$ cat src/rtl/rv32i_cpu_lsu.sv
// RV32I load/store unit: one outstanding request, byte-addressed RAM port with
// a registered read path, fault detection for illegal width, misalignment and range.
module rv32i_cpu_lsu #(
    parameter int ADDR_WIDTH = 5
) (
    input  logic                  clk,
    input  logic                  rst,
    input  logic                  req_valid,
    output logic                  req_ready,
    input  logic                  req_we,
    input  logic [2:0]            req_funct3,
    input  logic [31:0]           req_addr,
    input  logic [31:0]           req_wdata,
    output logic                  resp_valid,
    input  logic                  resp_ready,
    output logic [31:0]           resp_rdata,
    output logic                  resp_err,
    output logic [1:0]            mem_mode,
    output logic [ADDR_WIDTH-1:0] mem_address,
    output logic [31:0]           mem_write_value,
    input  logic [31:0]           mem_value
);

    localparam logic [1:0] MEM_READ       = 2'd0;
    localparam logic [1:0] MEM_WRITE_WORD = 2'd1;
    localparam logic [1:0] MEM_WRITE_HALF = 2'd2;
    localparam logic [1:0] MEM_WRITE_BYTE = 2'd3;

    typedef enum logic [1:0] {IDLE, ISSUE, WAIT, RESP} state_t;

    state_t                state_r;
    state_t                state_s;
    logic                  we_r;
    logic [2:0]            funct3_r;
    logic                  resp_valid_r;
    logic [31:0]           resp_rdata_r;
    logic                  resp_err_r;
    logic [1:0]            mem_mode_r;
    logic [ADDR_WIDTH-1:0] mem_address_r;
    logic [31:0]           mem_write_value_r;
    logic                  fault_s;

    function automatic logic req_fault(input logic we, input logic [2:0] f3, input logic [31:0] addr);
        logic bad_f3;
        logic misalign;
        logic oob;
        if (we) begin
            bad_f3 = !(f3 inside {3'b000, 3'b001, 3'b010});
        end else begin
            bad_f3 = !(f3 inside {3'b000, 3'b001, 3'b010, 3'b100, 3'b101});
        end
        if (f3[1:0] == 2'b01) begin
            misalign = addr[0];
        end else if (f3[1:0] == 2'b10) begin
            misalign = (addr[1:0] != 2'b00);
        end else begin
            misalign = 1'b0;
        end
        oob = ((addr >> ADDR_WIDTH) != 32'd0);
        return bad_f3 | misalign | oob;
    endfunction

    function automatic logic [1:0] store_mode(input logic [2:0] f3);
        case (f3)
            3'b000:  return MEM_WRITE_BYTE;
            3'b001:  return MEM_WRITE_HALF;
            3'b010:  return MEM_WRITE_WORD;
            default: return MEM_READ;
        endcase
    endfunction

    function automatic logic [31:0] store_data(input logic [2:0] f3, input logic [31:0] wd);
        case (f3)
            3'b000:  return {24'd0, wd[7:0]};
            3'b001:  return {16'd0, wd[15:0]};
            3'b010:  return wd;
            default: return 32'd0;
        endcase
    endfunction

    // RAM presents the lowest-addressed byte on the top lane, so lanes are reversed here.
    function automatic logic [31:0] load_format(input logic [2:0] f3, input logic [31:0] mv);
        case (f3)
            3'b000:  return {{24{mv[31]}}, mv[31:24]};
            3'b100:  return {24'd0, mv[31:24]};
            3'b001:  return {{16{mv[23]}}, mv[23:16], mv[31:24]};
            3'b101:  return {16'd0, mv[23:16], mv[31:24]};
            3'b010:  return {mv[7:0], mv[15:8], mv[23:16], mv[31:24]};
            default: return 32'd0;
        endcase
    endfunction

    assign fault_s = req_fault(req_we, req_funct3, req_addr);

    // Next-state decode for the request/response sequencer.
    always_comb begin
        state_s = state_r;
        case (state_r)
            IDLE: begin
                if (req_valid) begin
                    state_s = fault_s ? RESP : ISSUE;
                end else begin
                    state_s = IDLE;
                end
            end
            ISSUE:   state_s = we_r ? RESP : WAIT;
            WAIT:    state_s = RESP;
            RESP: begin
                if (resp_ready) begin
                    state_s = IDLE;
                end else begin
                    state_s = RESP;
                end
            end
            default: state_s = IDLE;
        endcase
    end

    // State register plus registered request context, RAM command and response.
    always_ff @(posedge clk) begin
        if (!rst) begin
            state_r           <= IDLE;
            we_r              <= 1'b0;
            funct3_r          <= 3'd0;
            resp_valid_r      <= 1'b0;
            resp_rdata_r      <= 32'd0;
            resp_err_r        <= 1'b0;
            mem_mode_r        <= MEM_READ;
            mem_address_r     <= {ADDR_WIDTH{1'b0}};
            mem_write_value_r <= 32'd0;
        end else begin
            state_r <= state_s;
            case (state_r)
                IDLE: begin
                    if (req_valid) begin
                        we_r     <= req_we;
                        funct3_r <= req_funct3;
                        if (fault_s) begin
                            resp_valid_r <= 1'b1;
                            resp_err_r   <= 1'b1;
                            resp_rdata_r <= 32'd0;
                        end else begin
                            mem_mode_r        <= req_we ? store_mode(req_funct3) : MEM_READ;
                            mem_address_r     <= req_addr[ADDR_WIDTH-1:0];
                            mem_write_value_r <= req_we ? store_data(req_funct3, req_wdata) : 32'd0;
                        end
                    end else begin
                        resp_valid_r <= 1'b0;
                    end
                end
                ISSUE: begin
                    mem_mode_r        <= MEM_READ;
                    mem_address_r     <= {ADDR_WIDTH{1'b0}};
                    mem_write_value_r <= 32'd0;
                    if (we_r) begin
                        resp_valid_r <= 1'b1;
                        resp_err_r   <= 1'b0;
                        resp_rdata_r <= 32'd0;
                    end else begin
                        resp_valid_r <= 1'b0;
                    end
                end
                WAIT: begin
                    resp_valid_r <= 1'b1;
                    resp_err_r   <= 1'b0;
                    resp_rdata_r <= load_format(funct3_r, mem_value);
                end
                RESP: begin
                    if (resp_ready) begin
                        resp_valid_r <= 1'b0;
                        resp_err_r   <= 1'b0;
                        resp_rdata_r <= 32'd0;
                    end else begin
                        resp_valid_r <= 1'b1;
                    end
                end
                default: begin
                    resp_valid_r <= 1'b0;
                end
            endcase
        end
    end

    assign req_ready  = (state_r == IDLE);
    assign resp_valid = resp_valid_r;
    assign resp_rdata = resp_rdata_r;
    assign resp_err   = resp_err_r;

    // The RAM acts on the edge that ends ISSUE; masking with rst keeps a store
    // from landing on the very edge that resets the LSU.
    assign mem_mode        = rst ? mem_mode_r : MEM_READ;
    assign mem_address     = rst ? mem_address_r : {ADDR_WIDTH{1'b0}};
    assign mem_write_value = rst ? mem_write_value_r : 32'd0;

endmodule
$ cat config.mk
export PLATFORM = asap7
export DESIGN_NAME = rv32i_cpu_lsu
export DESIGN_NICKNAME = d
export VERILOG_FILES = /design/src/rtl/rv32i_cpu_lsu.sv
export SDC_FILE = /design/constraint.sdc
export NUM_CORES = 1
export LEC_CHECK = 0
export BUFFER_PORTS_ARGS = -buffer_cell BUFx2_ASAP7_75t_R
export CAP_MARGIN = 20
export CORE_ASPECT_RATIO = 0.7
export CORE_MARGIN = 0.75
export CORE_UTILIZATION = 40
export CORNER = WC
export DETAILED_ROUTE_END_ITERATION = 7
export PLACE_DENSITY = 0.78
export RECOVER_POWER = 50
export SYNTH_ARGS = -nofsm -noshare
export SYNTH_HDL_FRONTEND = slang
export SYNTH_SLANG_ARGS = --single-unit
$ cat constraint.sdc
# times in ps, capacitances in fF
create_clock -name clk -period 1320 [get_ports clk]
set_input_delay 132 -clock clk [delete_from_list [all_inputs] [get_ports clk]]
set_output_delay 132 -clock clk [all_outputs]
set_load 2 [all_outputs]
; Word-level counts from Yosys, hierarchy flattened
; Cells that the tools add are included.
[word_totals]
regBits = 79
inputBits = 104
wordCells = 82
[op_classes]
n_eq_ne = 19
mux = 39
bitwise_logic = 2
reduce_logical = 13
[op_table]
columns = operator, n
row1 = 32-bit 2-to-1 mux, 8
row2 = 32-bit case mux with 5 select lines, 1
row3 = 32-bit case mux with 4 select lines, 1
row4 = 32-bit case mux with 3 select lines, 1
row5 = 32-bit case mux with 2 select lines, 1
row6 = 32-bit nonzero test, 1
row7 = 5-bit 2-to-1 mux, 3
row8 = 2-bit 2-to-1 mux, 7
row9 = 3-bit == test (second input constant), 4
row10 = 1-bit 2-to-1 mux, 11
row11 = 5-bit case mux with 2 select lines, 1
row12 = 2-bit != test (second input constant), 4
row13 = 1-bit case mux with 4 select lines, 2
row14 = 2-bit case mux with 4 select lines, 1
row15 = 2-bit == test (second input constant), 3
row16 = 3-bit by 1-bit == test with 1-bit output (second input constant), 2
row17 = 3-bit by 2-bit == test with 1-bit output (second input constant), 2
row18 = 3-bit zero test, 2
row19 = 2-bit case mux with 3 select lines, 1
row20 = 5-bit nonzero test, 1
row21 = 2-bit by 1-bit == test with 1-bit output (second input constant), 2
row22 = 2-bit case mux with 2 select lines, 1
row23 = 4-bit AND reduction, 1
row24 = 2-bit nonzero test, 2
row25 = other kinds (8), 10

; Depth between registers and ports, before layout
; Gate-level depths: netlist of the first run.
[logic_depth]
depth_word = 9
ltp_mapped = 8
mapped_depth_nobuf = 6

; Least setup slack after synthesis of the first run
; OpenSTA, ideal clock, no wires.
[synth_timing]
path_kind = input to register
startpoint = in req_addr[30]
endpoint = reg resp_rdata_r[16] (netlist: resp_rdata[16])
t_arrival_ps = 525.1
required_time_ps = 1292.7
path_slack_ps = 767.6
stages = 8
path_buffers = 2
cell_sequence = OR4x1 OR5x1 OR3x1 OR3x1 OAI21x1 BUFx6f AO32x1 BUFx3
[synth_between]
elab_chain_cells = 4
[synth_rtl]
columns = element, line
row1 = "start, declared", 12  ; input logic [31:0] req_addr,
row2 = 32-bit nonzero test, 59  ; oob = ((addr >> ADDR_WIDTH) != 32'd0);
row3 = 1-bit OR, 60  ; return bad_f3 | misalign | oob;
row4 = 2-bit by 1-bit != test with 1-bit output (no source line), n/a
row5 = 4-bit AND reduction (no source line), n/a
row6 = "end signal, assigned", 166  ; resp_rdata_r <= load_format(funct3_r, mem_value);
row7 = "end, declared", 36  ; logic [31:0] resp_rdata_r;
; Every way passes these cells.
; A chain may end at the register's enable or synchronous reset.

; Final worst setup path of the first run
[layout_timing]
startpoint = in rst
endpoint = out mem_write_value[5]
[layout_between]
elab_chain_cells = 1
[layout_rtl]
columns = element, line
row1 = "start, declared", 7  ; input logic rst,
row2 = 32-bit 2-to-1 mux, 193  ; assign mem_write_value = rst ? mem_write_value_r : 32'd0;
row3 = "end, declared", 20  ; output logic [31:0] mem_write_value,
; Every way passes these cells.

==> results of run 1 <==
## cells by family after synthesis
family                    count (synthesis)  share of synthesized area
and+or+nand+nor                         142                     0.2276
AOI/OAI and AO/OA                       118                     0.2205
buffers and inverters                   112                     0.1361
DFF                                      79                     0.4129
xor gates and xnor gates                  1                   0.002874
## placed cells by master, fill, tap and decap left out, types with 2 or more instances in the layout
cell,synthesis,final
INVx3,0,3
OA21x2,4,4
NAND2x1,12,12
AND3x1,5,5
DFFHQNx1,79,79
AO32x1,32,32
OAI21x1,2,2
NOR2x1,43,43
BUFx4,0,9
OR4x1,5,5
AND4x1,3,3
OR2x2,2,2
OA211x2,11,11
INVx1,44,44
OR3x1,6,6
AO22x1,5,5
BUFx2,33,182
AND2x2,62,62
AO21x1,60,60
OR5x1,2,2
## path summary, 6_finish.rpt
| path | endpoint | slack, ps | cells after the start |
|---|---|---|---|
| worst max register to register | mem_write_value_r[21] | 817 | 6 |
| worst min-delay path | resp_rdata[1] | 65 | 2 |
| worst max-delay path | mem_write_value[5] | 561 | 5 |
| worst min register to register | resp_err | 90 | 1 |
## stage by stage
stage / instances / hold slack, ps / area (um^2)
after floorplan: 452 / 86.07 / 55.80
after global placement: 636 / 91.58 / 65.36
after detailed placement: 636 / 90.02 / 65.36
after CTS: 652 / 62.07 / 67.18
after global routing: 652 / 55.91 / 67.17
final: 652 / 65.48 / 67.17
## metal layers
metal  vias to the layer above  part of all wire  global-route usage
M2                        2203              0.38              0.1798
M6                           0                 0                   0
M4                         109              0.11             0.04569
M7                           -                 0                   0
M3                         309              0.44              0.1572
M5                           0             0.069             0.04127
M1                        1733                 -                   -
## sequential cells by signal, summed over array words and instances, names as in the netlist
| register | cells |
|---|---|
| funct3_r | 3 |
| mem_address_r | 5 |
| mem_mode_r | 2 |
| mem_write_value_r | 32 |
| resp_err | 1 |
| resp_rdata | 32 |
| resp_valid | 1 |
| state_r | 2 |
| we_r | 1 |
## final cells by class
cell class	count	area, um^2	share of cell area
Multi-Input combinational cell	261	25.17	0.3746
Sequential cell	79	23.04	0.3430
Timing Repair Buffer	180	13.12	0.1954
Tap cell	72	2.100	0.03126
Inverter	44	1.925	0.02865
Clock buffer	12	1.502	0.02236
Clock inverter	4	0.3208	0.004775
## synthesized netlist by cell type (6+ instances only)
cell,count
AND2x2,62
BUFx3,31
AO32x1,32
NAND2x1,12
AO21x1,60
NOR2x1,43
OA211x2,11
BUFx2,33
DFFHQNx1,79
INVx1,44
OR3x1,6
## power groups by stage
stage | combinational, uW | clock [uW] | sequential [uW]
global placement | 22.9 | 0 | 62.9
CTS | 23.3 | 38.0 | 60.6
global route | 24.5 | 39.9 | 60.6
finish | 23.3 | 37.3 | 60.6
detailed placement | 23.2 | 0 | 62.9
floorplan | 19.1 | 0 | 62.4
## worst register-to-register path, stage by stage, from the launching register on
cell and delay (ps):
DFFHQNx1 136, INVx1 38, OR2x2 42, AND2x2 50, AND4x1 120, AND2x2 64
AO21x1 30
==> out/metrics.cfg, run 1 <==
[run_status]
status=complete, no violations

[yosys]
synthArstFlopShare=0
synth_area_leader_cell=DFFHQNx1
ys_types=28
syn_avg_cell_area_um2=0.1234
yosysTopAreaCellShare=0.4129
yosys_register_bits=79
synth_area_um2=55.80
synthCells=452
synthTopCellsByArea=DFFHQNx1 (41%), AND2x2 (9.7%), AO21x1 (9.4%)
ys.flop_type=DFFHQNx1
synth_nets=556
synth-seq-area-share=0.4129
ys_warn_count=1

[cts]
ctsResizeCount=0
h-tree-depth=3
cts_setup_buffers=0
clk_path_buf_depth=2
cts.sinks=79
cts_hold_buf=0
path_clk_slew_ps=37
cts_made_buffers=9
clkLatencyLatePin_ps=92
clockRootBuffer=BUFx4
cts_tree=done

[setup_path]
crit_arrival_ps=627
startpoint=rst
cp_max_fo=41
worstSetupPathType=input pin to primary output
cp-end-kind=primary output
slowest_stage=BUFx2
r2r_start=state_r[1]
cp.buffers_inverters=4
crit_family=buffers and inverters
cp_cell_sequence=BUFx2 -> INVx1 -> BUFx2 -> NOR2x1 -> BUFx2
cpMostUsedCell=BUFx2
critPathMaxStageDelay_ps=159
cp.required_ps=1188
crit_path_start_kind=input pin

[sta]
period_needed_ps=758.8
rsz0062_at_grt=no
setup_tns_ps=0
tightest_slew_ps=261.9
slew_violations=0
clock.fmax_ghz=1.318
fin_skew_ps=5.799
fin_crit_sh=0.5748
layout_setup_ws_ps=561.2
hold_violations=0
report.final.setup_viol=0
relSlewSlack=0.1815

[power_and_ir_drop]
p_clk_frac=0.308
sw_frac_of_total=0.2678
p_sw_uw=32.44
peakVddDrop_uv=664.2
powerDensity_nw_per_um2=1803
p_int_uw=87.80
pwr-share-comb=0.192
seqPwrFrac=0.500
p_leak_uw=0.9047
finalPower_uw=121.1

[die]
die_y_um=11.38
rows=36
dieArea_um2=177.7
ios=178
coreArea_um2=137.0
dieWidth_um=15.62
start_util=0.4073

[global_routing]
grt_pass1_wl_um=1948
grt_pass1_vias=4324
overflow=0
grt_max_degree=42
grt_usage=0.08589

[placed_design]
dp_hpwl_um=962.5
place_congestion=0.5724
portBuffers=177
dpl_worst_slack_ps=619.7

[drt]
drt_wl_total_um=1242
drc_errors=0
drt-m2-wl_um=473
dr.pass1.iters=4
drt_iter0_drc=98
post_drt_wl_per_cell_um=1.905
wl_m4_um=133
vias=4354
antenna_left=0
drt-vias-per-instance=6.678
wl_m3_um=548

[finish]
fillerInstances=702
fin_util=0.4903
final_layout_size_suffix_gt1_frac=0.4793
areaGrowthSynthToFinish_pct=20.38
diodes=0
fin_nets=679

[job]
cap_violations=0

[worst_hold_path]
min_from=mem_value[25]
hold_class=input pin to flop

No activity file was read; power rests on OpenSTA's default activity.
==> run 2: changes to the inputs <==
Clock period 1320 ps to 790 ps, I/O delays scaled along.
==> run 2 against run 1 <==
Effect of this change: final cell count is 0.15% higher; critical path type unchanged; final area rose by 0.43%; largest cell class unchanged; worst hold slack got worse by 50 ps; routed wire length is 2.1% lower; combinational power increased by 65%.
==> out/metrics.cfg, run 2 (synthesized netlist as in run 1, its figures left out) <==
[power_and_ir_drop]
p_leak_uw=0.9105
peakVddDrop_uv=850.3
powerDensity_nw_per_um2=3071

[sta]
slew_violations=0
period_needed_ps=597.4
holdWs_ps=15.07
hold_violations=0
report.final.setup_viol=0
fin_skew_ps=4.937
clock.fmax_ghz=1.674
relSlewSlack=0.2542
rsz0062_at_grt=no
tightest_slew_ps=238.6
setup_tns_ps=0
fin_crit_sh=0.7562

[setup_path]
crit_arrival_ps=518
crit_family=buffers and inverters
cpMostUsedCell=BUFx2
cp.required_ps=711
cp.buffers_inverters=4
worstSetupPathType=input pin to primary output
slowest_stage=BUFx2
critPathMaxStageDelay_ps=161
rr_endpoint=mem_write_value_r[16]
cp_cell_sequence=BUFx2 -> INVx1 -> BUFx2 -> NOR2x1 -> BUFx2
r2r_cells=6
cp-end-kind=primary output
cp_max_fo=28
r2r_start=state_r[1]
crit_path_start_kind=input pin
rrSetupSlack_ps=297

[cts]
h-tree-depth=3
clockRootBuffer=BUFx4
cts_hold_buf=0
clk_path_buf_depth=2
clkLatencyLatePin_ps=90
cts_tree=done
cts_made_buffers=9
path_clk_slew_ps=35
ctsResizeCount=0
cts.sinks=79
cts_setup_buffers=0

[die]
start_util=0.4073
ios=178
dieWidth_um=15.62
die_y_um=11.38
dieArea_um2=177.7
coreArea_um2=137.0
rows=36

[drt]
drt_iter0_drc=98
antenna_left=0
post_drt_wl_per_cell_um=1.862
drc_errors=0
drt-vias-per-instance=6.662
vias=4350
dr.pass1.iters=4
drt_wl_total_um=1216

[finish]
areaGrowthSynthToFinish_pct=20.90
final_layout_size_suffix_gt1_frac=0.4802
fin_nets=680
diodes=0
fin_util=0.4924
final_common_cell=BUFx2
mostFrequentLayoutCells=BUFx2 (182), DFFHQNx1 (79), AND2x2 (62), AO21x1 (60), INVx1 (44)

[global_routing]
grt_pass1_vias=4259
grt_usage=0.08366
grt_pass1_wl_um=1897
grt_max_degree=35
overflow=0

[worst_hold_path]
hold_class=input pin to flop
hold_depth=2
min_to=resp_rdata[0]
min_from=mem_value[24]

[placed_design]
dp_hpwl_um=946.1
portBuffers=177
place_congestion=0.5565

[job]
cap_violations=0

[run_status]
status=complete, no violations

## run 2: changes by cell type in the layout (fill, tap and decap cells not counted)
cell	change
BUFx24	-1
INVx3	-3
BUFx4f	+2
INVx5	-1
BUFx10	+4
## run 2: worst max-delay path by stage
stage,startpoint,end,slack (ps),depth (start not counted)
2_1_floorplan,req_addr[30],resp_rdata[16],291,8
3_3_place_gp,req_addr[30],mem_write_value_r[16],194,8
3_5_place_dp,req_addr[30],mem_write_value_r[30],185,8
4_1_cts,req_addr[30],mem_write_value_r[30],284,8
5_1_grt,rst,mem_mode[1],161,5
6_report,rst,mem_mode[1],193,5
## run 2: stage by stage
step           std cells  power, uW  setup WS (ps)  area [um^2]
2_1_floorplan        452      135.7          290.6        55.80
6_report             653      207.2          192.6        67.46
5_1_grt              653      213.2          160.9        67.46
3_3_place_gp         637      142.8          194.5        65.48
4_1_cts              653      208.1          283.9        67.52
3_5_place_dp         637      143.5          184.9        65.48
## run 2: power breakdown
part	switching, uW	total (uW)	leakage, uW	internal [uW]
combinational	19.5	38.5	0.670	18.3
sequential	2.23	101	0.204	98.8
clock	30.3	67.5	0.0365	37.1
total	52.1	207	0.911	154
## run 2: cell type report
type / instances / area, um^2
Clock buffer: 16 / 2.041
Fill cell: 720 / 69.53
Multi-Input combinational cell: 261 / 25.17
Tap cell: 72 / 2.100
Inverter: 44 / 1.925
Sequential cell: 79 / 23.04
Timing Repair Buffer: 181 / 13.19
## run 2: metal layers
metal  wire [um]  GRT usage  share of wire
M7             0          0              0
M5            84    0.03836          0.069
M2           460     0.1768           0.38
M3           538     0.1577           0.44
M4           132    0.03881           0.11
M6             0          0              0
==> run 3: changes to the inputs <==
Settings changed: ABC_AREA from default to 1, PLACE_DENSITY 0.78 to 0.79.
Clock period 790 ps to 545 ps, I/O delays scaled along.
==> run 3 against run 2 <==
Effect of this change: combinational power grew 120%; core utilization grew 1.8 points; sequential power grew 46%; final area grew 22%; final cell count grew 27%; non-clock buffer count grew 30; highest routed layer unchanged.
==> out/metrics.cfg, run 3 <==
[finish]
mostFrequentLayoutCells=BUFx2 (205), INVx1 (84), DFFHQNx1 (79), NAND2x1 (73), OAI21x1 (68)
final_common_cell=BUFx2
fin_nets=849
diodes=0
fillerInstances=834
fin_util=0.5104
areaGrowthSynthToFinish_pct=25.18
final_layout_size_suffix_gt1_frac=0.3333

[drt]
dr.pass1.iters=2
antenna_left=0
drt_wl_total_um=1394
drt-vias-per-instance=6.185
vias=5121
wl_m4_um=155
wl_m3_um=592
drt-m2-wl_um=572
post_drt_wl_per_cell_um=1.684
drt_iter0_drc=80
drc_errors=0

[sta]
setup_tns_ps=0
holdWs_ps=1.810
report.final.setup_viol=0
hold_violations=0
slew_violations=0
rsz0062_at_grt=no
tightest_slew_ps=272.8
relSlewSlack=0.1474
fin_skew_ps=9.092
fin_crit_sh=0.8986
period_needed_ps=489.7
clock.fmax_ghz=2.042

[die]
coreArea_um2=160.9
die_y_um=12.22
ios=178
dieArea_um2=205.3
rows=39
start_util=0.4077
dieWidth_um=16.81

[yosys]
synth_area_um2=65.61
ys_warn_count=1
synth_nets=660
syn_avg_cell_area_um2=0.1180
synthArstFlopShare=0
synthCells=556
synth-seq-area-share=0.3511
yosysTopAreaCellShare=0.3511
ys.flop_type=DFFHQNx1
ys_types=21
synth_area_leader_cell=DFFHQNx1
synth_most_common_cell=INVx1
synth_common_cells=INVx1 (85), DFFHQNx1 (79), NAND2x1 (73)
synthTopCellsByArea=DFFHQNx1 (35%), OAI21x1 (12%), NAND2x1 (9.7%)
yosys_register_bits=79

[setup_path]
cp-end-kind=primary output
crit_arrival_ps=435
crit_path_start_kind=input pin
cp_max_fo=30
cp.required_ps=491
worstSetupPathType=input pin to primary output

[power_and_ir_drop]
p_leak_uw=1.016
powerDensity_nw_per_um2=3983
peakVddDrop_uv=1878

[global_routing]
overflow=0
grt_max_degree=34
grt_pass1_vias=4947
grt_usage=0.08359
grt_pass1_wl_um=2247

[job]
cap_violations=0

[cts]
clkLatencyLatePin_ps=97
cts.sinks=79
path_clk_slew_ps=43
clockRootBuffer=BUFx4
cts_tree=done
h-tree-depth=3
clk_path_buf_depth=2
cts_made_buffers=9

[run_status]
status=complete, no violations

[placed_design]
portBuffers=177
dp_hpwl_um=1087
place_congestion=0.5602

[worst_hold_path]
hold_class=input pin to flop

## run 3: layout make-up
cell class                      instances  area, um^2  area share
Tap cell                               78       2.274     0.02769
Inverter                               86       3.849     0.04687
Clock buffer                           10       1.356     0.01651
Timing Repair Buffer                  211       15.67      0.1908
Clock inverter                          6      0.8019    0.009764
Multi-Input combinational cell        358       35.14      0.4278
Sequential cell                        79       23.04      0.2805
## run 3: repair_timing
| item | 4_1_cts | 5_1_grt |
|---|---|---|
| setup buffers | 0 | 0 |
| hold buffers | 12 | 10 |
| resized for setup | 0 | 0 |
| hold endpoints to repair | 12 | 10 |
## run 3: metal layers
layer / share of wire / track usage / vias to the layer above
M3: 0.42 / 0.1460 / 315
M1: - / - / 2137
M7: 0 / 0 / -
M4: 0.11 / 0.04156 / 114
M2: 0.41 / 0.1972 / 2555
M5: 0.052 / 0.02776 / 0
M6: 0 / 0 / 0
## run 3: report_power, final
part           total [uW]  switching [uW]  internal [uW]
combinational        83.8            48.8           34.3
clock                96.5            53.2           43.3
sequential            147            2.84            144
## run 3: worst max-delay path: stages
cell and delay, ps:
BUFx2 54, INVx4 68, BUFx2 144, NOR2x1 50, BUFx2 46
## run 3: worst paths after layout
path / start / endpoint / slack [ps] / cells after the start
min reg2reg: resp_err / resp_err / 79 / 1
min: req_wdata[10] / mem_write_value_r[10] / 2 / 4
max reg2reg: state_r[1] / mem_write_value_r[20] / 83 / 7
max: rst / mem_address[0] / 55 / 5
## run 3: stage by stage
stage          cells  power (uW)  worst slack [ps]  area [um^2]
4_1_cts          818       328.1             88.70        81.72
6_report         828       327.1             55.25        82.13
2_1_floorplan    556       216.2             131.3        65.61
3_5_place_dp     790       235.1             70.45        78.69
5_1_grt          828       337.4             32.28        82.13
3_3_place_gp     790       234.7             80.43        78.69
## run 3: cell families (layout without fill, tap and decap cells)
family	after synthesis	after routing	share of synthesized area
buffers and inverters	119	313	0.1116
flip-flops	79	79	0.3511
AND/OR/NAND/NOR	202	202	0.2778
AO/OA/AOI/OAI	156	156	0.2596
